===== config.mk =====
export PLATFORM = ihp-sg13g2
export DESIGN_NAME = line_clear_engine
export DESIGN_NICKNAME = d
export VERILOG_FILES = /design/src/rtl/line_clear_engine_pkg.sv /design/src/rtl/field_row_shifter.sv /design/src/rtl/line_clear_engine.sv
export SDC_FILE = /design/constraint.sdc
export NUM_CORES = 2
export LEC_CHECK = 0
export ABC_AREA = 0
export BUFFER_PORTS_ARGS = -buffer_cell sg13g2_buf_2
export CAP_MARGIN = 0
export CORE_ASPECT_RATIO = 1.2
export CORE_UTILIZATION = 45
export CTS_BUF_LIST = sg13g2_buf_4
export DETAILED_ROUTE_END_ITERATION = 6
export HOLD_SLACK_MARGIN = 0.1
export PLACE_DENSITY = 0.66
export SETUP_SLACK_MARGIN = 0.5
export SYNTH_ARGS = -nofsm -noshare
export SYNTH_HDL_FRONTEND = slang
export SYNTH_SLANG_ARGS = --single-unit

===== constraint.sdc =====
create_clock -name clk -period 19.1 [get_ports clk]
set_input_delay 0.955 -clock clk [delete_from_list [all_inputs] [get_ports clk]]
set_output_delay 0.955 -clock clk [all_outputs]
set_load 0.005 [all_outputs]

===== src/rtl/line_clear_engine_pkg.sv =====
// Shared definitions for the line clear engine.
//   ROWS, COLS, FIELD_W : playfield geometry; row r lives at bits [r*COLS +: COLS], row 0 on top
//   PTR_W, CNT_W        : widths of the row pointer and of the cleared-line count
//   state_e             : controller states
//   points()            : score awarded for k rows cleared in one pass
//   row()               : extracts one row from a packed field
package line_clear_engine_pkg;

   localparam int unsigned ROWS    = 20;
   localparam int unsigned COLS    = 20;
   localparam int unsigned FIELD_W = ROWS * COLS;
   localparam int unsigned PTR_W   = 5;
   localparam int unsigned CNT_W   = 5;

   localparam logic [3:0] POINTS_0   = 4'd0;
   localparam logic [3:0] POINTS_1   = 4'd1;
   localparam logic [3:0] POINTS_2   = 4'd3;
   localparam logic [3:0] POINTS_3   = 4'd5;
   localparam logic [3:0] POINTS_MAX = 4'd8;

   typedef enum logic [1:0] {
      IDLE,
      SCAN,
      DONE
   } state_e;

   function automatic logic [3:0] points(input logic [CNT_W-1:0] k);
      case (k)
         5'd0:    points = POINTS_0;
         5'd1:    points = POINTS_1;
         5'd2:    points = POINTS_2;
         5'd3:    points = POINTS_3;
         default: points = POINTS_MAX;
      endcase
   endfunction

   function automatic logic [COLS-1:0] row(input logic [FIELD_W-1:0] field,
                                           input logic [PTR_W-1:0]   r);
      row = field[r*COLS +: COLS];
   endfunction

endpackage


===== src/rtl/field_row_shifter.sv =====
// Combinational row test and shift network.
//   field    : working field
//   ptr      : row under test
//   row_full : row[ptr] is all ones
//   shifted  : field with rows 0..ptr-1 moved down one and row 0 cleared (row[ptr] discarded)
module field_row_shifter
   import line_clear_engine_pkg::*;
(
   input  logic [FIELD_W-1:0] field,
   input  logic [PTR_W-1:0]   ptr,
   output logic               row_full,
   output logic [FIELD_W-1:0] shifted
);

   always_comb begin
      row_full = &row(field, ptr);
      shifted  = field;
      // With ptr=0 this simply clears row 0 in place.
      shifted[0 +: COLS] = '0;
      for (int r = 1; r < ROWS; r++) begin
         if (PTR_W'(r) <= ptr) begin
            shifted[r*COLS +: COLS] = row(field, PTR_W'(r - 1));
         end
      end
   end

endmodule


===== src/rtl/line_clear_engine.sv =====
// Removes full rows from a captured playfield, compacts it, and accumulates a saturating score.
//   clk, reset    : clock; asynchronous active-high reset
//   start         : request a pass, accepted only in IDLE
//   field_in      : field from the background stage, captured on accept
//   busy, done    : busy from accept through the DONE cycle; done is a one-cycle pulse
//   field_out     : compacted field, held until the next done
//   lines_cleared : rows removed in the last pass
//   score         : running saturating score
module line_clear_engine
   import line_clear_engine_pkg::*;
#(
   parameter int unsigned SCORE_W = 16
) (
   input  logic               clk,
   input  logic               reset,
   input  logic               start,
   input  logic [FIELD_W-1:0] field_in,
   output logic               busy,
   output logic               done,
   output logic [FIELD_W-1:0] field_out,
   output logic [CNT_W-1:0]   lines_cleared,
   output logic [SCORE_W-1:0] score
);

   state_e               state_q, state_d;
   logic [FIELD_W-1:0]   work_q, work_d;
   logic [PTR_W-1:0]     ptr_q, ptr_d;
   logic [CNT_W-1:0]     k_q, k_d;
   logic [FIELD_W-1:0]   field_out_q, field_out_d;
   logic [CNT_W-1:0]     lines_q, lines_d;
   logic [SCORE_W-1:0]   score_q, score_d;

   logic                 row_full;
   logic [FIELD_W-1:0]   shifted;
   logic [SCORE_W:0]     score_sum;

   field_row_shifter u_shifter (
      .field    (work_q),
      .ptr      (ptr_q),
      .row_full (row_full),
      .shifted  (shifted)
   );

   always_comb begin
      state_d     = state_q;
      work_d      = work_q;
      ptr_d       = ptr_q;
      k_d         = k_q;
      field_out_d = field_out_q;
      lines_d     = lines_q;
      score_d     = score_q;
      // One extra bit catches the carry that triggers saturation.
      score_sum   = {1'b0, score_q} + {{(SCORE_W - 3){1'b0}}, points(k_q)};

      case (state_q)
         IDLE: begin
            if (start) begin
               state_d = SCAN;
               work_d  = field_in;
               ptr_d   = PTR_W'(ROWS - 1);
               k_d     = '0;
            end
         end
         SCAN: begin
            if (row_full) begin
               // ptr holds so the row shifted into place is tested next.
               work_d = shifted;
               k_d    = k_q + 1'b1;
            end else if (ptr_q != '0) begin
               ptr_d = ptr_q - 1'b1;
            end else begin
               state_d     = DONE;
               field_out_d = work_q;
               lines_d     = k_q;
               score_d     = score_sum[SCORE_W] ? '1 : score_sum[SCORE_W-1:0];
            end
         end
         DONE: begin
            state_d = IDLE;
         end
         default: begin
            state_d = IDLE;
         end
      endcase
   end

   always_ff @(posedge clk or posedge reset) begin
      if (reset) begin
         state_q     <= IDLE;
         work_q      <= '0;
         ptr_q       <= '0;
         k_q         <= '0;
         field_out_q <= '0;
         lines_q     <= '0;
         score_q     <= '0;
      end else begin
         state_q     <= state_d;
         work_q      <= work_d;
         ptr_q       <= ptr_d;
         k_q         <= k_d;
         field_out_q <= field_out_d;
         lines_q     <= lines_d;
         score_q     <= score_d;
      end
   end

   assign busy          = (state_q != IDLE);
   assign done          = (state_q == DONE);
   assign field_out     = field_out_q;
   assign lines_cleared = lines_q;
   assign score         = score_q;

endmodule


## Yosys cells after proc, flatten, opt, wreduce, memory -nomap -nowiden

Index checks and enable logic that the tools add are counted.

| operators by class | value |
|---|---|
| add/sub/neg operators | 3 |
| reduce and logical (&&, ||, !) cells | 29 |
| shifts and indexed selects | 1 |
| eq/ne operators | 29 |
| $mul | 1 |
| bitwise operators | 2 |
| mux-type cells | 35 |
| magnitude comparators | 19 |

Operators by type and width:

| cell | count |
|---|---|
| two-way mux 400 bit | 2 |
| one-hot mux 400 bit (2 select lines) | 1 |
| indexed part select 400 x 11 -> 20 bit | 1 |
| two-way mux 20 bit | 19 |
| AND reduction 4 bit | 20 |
| less-or-equal comparator 4 x 5 -> 1 bit, first input constant | 8 |
| != test 2 x 1 -> 1 bit, second input constant | 19 |
| two-way mux 5 bit | 5 |
| less-or-equal comparator 3 x 5 -> 1 bit, first input constant | 4 |
| less-or-equal comparator 5 bit, first input constant | 4 |
| one-hot mux 5 bit (2 select lines) | 2 |
| AND reduction 20 bit | 1 |
| adder 16 x 4 -> 17 bit | 1 |
| two-way mux 16 bit | 1 |
| one-hot mux 4 bit (4 select lines) | 1 |
| equality test 5 x 2 -> 1 bit, second input constant | 2 |
| less-or-equal comparator 2 x 5 -> 1 bit, first input constant | 2 |
| != test 2 bit, second input constant | 5 |
| AND reduction 3 bit | 3 |
| multiplier 5 x 3 -> 8 bit, second input constant | 1 |
| two-way mux 2 bit | 3 |
| adder 5 x 1 -> 5 bit, second input constant | 1 |
| equality test 5 x 1 -> 1 bit, second input constant | 1 |
| less-or-equal comparator 1 x 5 -> 1 bit, first input constant | 1 |
| other kinds (9) | 11 |

| storage, ports and cells | value |
|---|---|
| register bits after elaboration | 833 |

## Depth between registers and ports, before layout

| logic depth | value |
|---|---|
| word-level depth | 5 |
| mapped depth | 17 |

## Hierarchy

Synthesis repeated with hierarchy kept, for this count alone.

| unflattened totals | value |
|---|---|
| cell total of the unflattened synthesis | 3192 |
| area total of the unflattened synthesis | 80331.5 µm² |

Modules (own cells, without submodules):

| module | area each (µm²) | cells an instance | instances |
|---|---|---|---|
| line_clear_engine | 66263.7 | 2354 | 1 |
| field_row_shifter | 14067.9 | 838 | 1 |

## Worst setup path after synthesis

No wires, ideal clock.

| path | value |
|---|---|
| path kind | reg2reg |
| start | register ptr_q[1] |
| end | register work_q[122] |
| cell stages (with the launch flop) | 15 |
| library setup time | 118 ps |
| path slack | 17187 ps |
| arrival | 1795 ps |
| path buffers | 7 |
| cell sequence | dfrbpq_1 > buf_8 > buf_8 > buf_8 > mux4_1 > mux4_1 > nor3_1 > a21o_1 > and4_1 > buf_2 > buf_8 > o21ai_1 > buf_2 > buf_8 > mux2_1 |

| between the ends | value |
|---|---|
| cells in the longest elaborated chain, start to end | 5 |
| elaborated cells on any way between the ends | 7 |

Ends and longest elaborated chain:

| what | line | text |
|---|---|---|
| start: declaration | line_clear_engine.sv:27 | `logic [PTR_W-1:0] ptr_q, ptr_d;` |
| start signal: assignment | line_clear_engine.sv:99 | `ptr_q <= ptr_d;` |
| multiplier 5 x 3 -> 8 bit | line_clear_engine_pkg.sv:39 | `row = field[r*COLS +: COLS];` |
| indexed part select 400 x 11 -> 20 bit | line_clear_engine_pkg.sv:39 |  |
| AND reduction 20 bit | field_row_shifter.sv:16 | `row_full = &row(field, ptr);` |
| != test 2 bit (no line) | - |  |
| AND reduction 4 bit (no line) (*) | - |  |
| end signal: assignment | line_clear_engine.sv:98 | `work_q <= work_d;` |
| end: declaration | line_clear_engine.sv:26 | `logic [FIELD_W-1:0] work_q, work_d;` |

Every way passes the cells marked *; elsewhere a longest branch is shown, timed or not.
A chain may end at the register's enable or synchronous reset.

## Worst setup path after layout

| path | value |
|---|---|
| start | register ptr_q[1] |
| end | register field_out_q[153], in the netlist field_out[153] |

| between the ends | value |
|---|---|
| cells in the longest elaborated chain, start to end | 5 |
| elaborated cells on any way between the ends | 7 |

Ends and longest elaborated chain:

| what | line | text |
|---|---|---|
| multiplier 5 x 3 -> 8 bit | line_clear_engine_pkg.sv:39 |  |
| indexed part select 400 x 11 -> 20 bit | line_clear_engine_pkg.sv:39 |  |
| AND reduction 20 bit | field_row_shifter.sv:16 |  |
| inverter 1 bit (no line) | - |  |
| AND reduction 3 bit (no line) (*) | - |  |
| end signal: assignment | line_clear_engine.sv:101 | `field_out_q <= field_out_d;` |
| end: declaration | line_clear_engine.sv:29 | `logic [FIELD_W-1:0] field_out_q, field_out_d;` |

Marks and branches as above.

==> key figures <==
Run status
  – Outcome: finished with violations
  – Failing checks: max-fanout violations

Layout
  – Antenna cells: 0
  – Final net count: 4342
  – Most frequent cells in the layout: mux2_1, dfrbpq_1, buf_2, buf_1, buf_4
  – Layout cell share with drive strength beyond 1: 26.31%
  – Final instance area: 81910 sq um
  – Commonest non-fill, non-tap cell in the layout: mux2_1
  – Synthesis-to-layout area growth: 13.70%

Routing
  – Via density: 6.663
  – DR top layer: Metal5
  – Wire length on Metal3: 91560 microns
  – Total Wirelength: 198400 microns
  – Routed vias: 26.82k
  – Drt first pass iters: 5
  – DR WL Metal4: 7016 microns
  – Routed WL per cell: 49.30 microns
  – Wire length on Metal2: 99850 microns
  – DRC Markers: 0
  – Violation count after the first detailed-route iteration: 1761
  – DRT antenna net count: 0

STA
  – Final Cycle Share: 23.98%
  – Endpoints failing setup: 0
  – WHS: 0.3193 ns
  – Setup ws final: 14.52 ns
  – Worst Clk Skew: 0.05579 ns
  – Max-fanout violation count: 1
  – Max frequency: 218.4 MHz
  – Slew Limit Fails: 0
  – Final critical-path required period: 4.580 ns
  – Slew @ Worst Pin: 0.8623 ns
  – TNS Setup: 0 ns
  – Final Hold Fails: 0
  – Slew HR: 65.61%
  – RSZ-0062 raised after global routing: no

Clocking
  – H-tree levels: 5
  – Worst skew pair latency: 0.65 ns
  – Inserted Clock Buffers: 190
  – Clk buf depth: 4
  – CTS tree: done
  – Root Driver: buf_4
  – CTS hold repair buffers: 0
  – Worst-path clk slew: 0.05 ns
  – Count of cells resized by post-cts repair: 0
  – Sink Count: 833
  – Post-CTS Repair Setup Buffers: 0

Placed design
  – Dpl cell area: 78510 sq um
  – Final GP Congestion: 0.6231
  – Setup slack at placement: 14.57 ns
  – PortBufs: 825
  – Post-detailed-placement half-perimeter wirelength: 164800 microns

Critical path
  – Critical path arrival: 5.06 ns
  – Max incr delay on CP: 0.32 ns
  – Crit end category: flip-flop
  – CP Max Fanout: 8
  – Setup Crit Path Kind: flip-flop to flip-flop
  – Crit-path slowest cell: dfrbpq_1
  – Startpoint type of the worst setup path: flip-flop
  – WP data required: 19.58 ns
  – Crit path top cell by count: buf_1
  – CP cell instances: buf_1 > buf_1 > buf_1 > buf_1 > buf_1 > mux4_1 > mux2_1 > a22oi_1 > nor4_2 > nor2_1 > a221oi_1 > nand2b_2 > buf_1 > buf_1 > buf_1 > buf_1 > buf_1 > buf_1 > mux2_1

Pwr
  – Tot Pwr: 7.043 mW
  – Power per cell area: 85.98 nW/um^2
  – Peak supply drop: 2.015 mV
  – Leakage: 5324 nW

Die
  – Die W: 400.3 microns
  – Die area: 189400 sq um
  – Ports: 826
  – Total core area: 158600 sq um
  – Initial core utilization: 45.43%
  – Tap cells: 0
  – DIE HEIGHT: 473.3 microns
  – Cell row count: 115

Min path
  – Hold crit path type: flip-flop to flip-flop

Synth
  – Syn avg cell area: 26.02 sq um
  – Yosys reg bits: 833
  – Post-synth top flop: dfrbpq_1
  – Net Count, Synth: 3172
  – Cells after synthesis: 2769
  – Yosys warning total: 1
  – Syn Std Cell Area: 72040 sq um
  – Post-synthesis sequential area ratio: 56.64%
  – Cell variety after synth: 36

GRT
  – Largest net degree at the start of global routing: 17
  – Initial antenna violation count: 1
  – First-pass GRT wire length: 267500 microns
  – Vias in the first global route: 28.23k
  – Total congestion overflow: 0
  – Gr usage total: 13.14%

Run
  – Max cap viols: 0
[sequential cells by signal (all words and copies together), names as in the netlist]
| signal | count |
|---|---|
| lines_cleared | 5 |
| ptr_q | 5 |
| score | 16 |
| state_q | 2 |
| field_out | 400 |
| k_q | 5 |
| work_q | 400 |
[area by class of cell]
type	instances	area (sq um)
clock buffer	203	2947
fill	8559	76670
sequential	833	40810
clock inverter	75	460.9
timing repair buffer	1198	10190
multi-input combinational	1650	27130
inverter	66	381.0
[metal layers]
layer / vias up / track usage [%]
Metal5: - / 0
Metal1: 13250 / -
Metal4: 5 / 0.2868
Metal2: 12894 / 31.40
Metal3: 670 / 21.72
[final timing paths]
path                           startpoint        endpoint  slack [ns]  cells past startpoint
min reg2reg                field_out[240]  field_out[240]        0.32                      1
min in group asynchronous           reset  field_out[109]        0.65                      2
max reg2reg                      ptr_q[1]  field_out[153]       14.52                     19
min                        field_out[240]  field_out[240]        0.32                      1
max                              ptr_q[1]  field_out[153]       14.52                     19
max in group asynchronous           reset  field_out[359]       16.02                     12
[cells in the mapped netlist, types with 22 or more instances]
| cell | instances | area share, % |
|---|---|---|
| mux2_1 | 1129 | 28 |
| dfrbpq_1 | 833 | 57 |
| o21ai_1 | 112 | 1.4 |
| buf_1 | 77 | 0.78 |
| buf_8 | 71 | 2.3 |
| nand2_1 | 65 | 0.65 |
| inv_1 | 62 | 0.47 |
| mux4_1 | 59 | 3.1 |
| nand3_1 | 50 | 0.63 |
| nand4_1 | 39 | 0.59 |
| a22oi_1 | 37 | 0.56 |
| buf_2 | 36 | 0.45 |
| nand2b_1 | 23 | 0.29 |
| nor3_1 | 22 | 0.28 |
[critical path, delay by kind of cell (launching register included)]
kind                   cells  cell delay (ns)
multiplexers               3             0.58
buffers and inverters     11             2.75
AO/OA/AOI/OAI              2             0.23
flip-flops                 1             0.32
AND/OR/NAND/NOR            3             0.56
[cells by family (layout without fill, tap and decap cells)]
logic type / after synthesis / after routing / share of synthesized area (%)
compound gates: 175 / 175 / 2.403
buf+inv: 286 / 1542 / 5.707
flops: 833 / 833 / 56.64
mux: 1188 / 1188 / 31.55
simple gates: 287 / 287 / 3.692
[metrics by stage]
stage	util, %	cells
floorplan	-	2769
global placement	49.51	3747
detailed placement	49.51	3747
CTS	51.65	4025
global route	51.65	4025
finish	51.65	4025
[where the power goes]
group	switching (mW)	internal, mW
combinational	0.919	1.32
sequential	0.535	3.41
clock	0.445	0.406
total	1.90	5.14
Note: power is estimated with default switching activity, not from simulation.
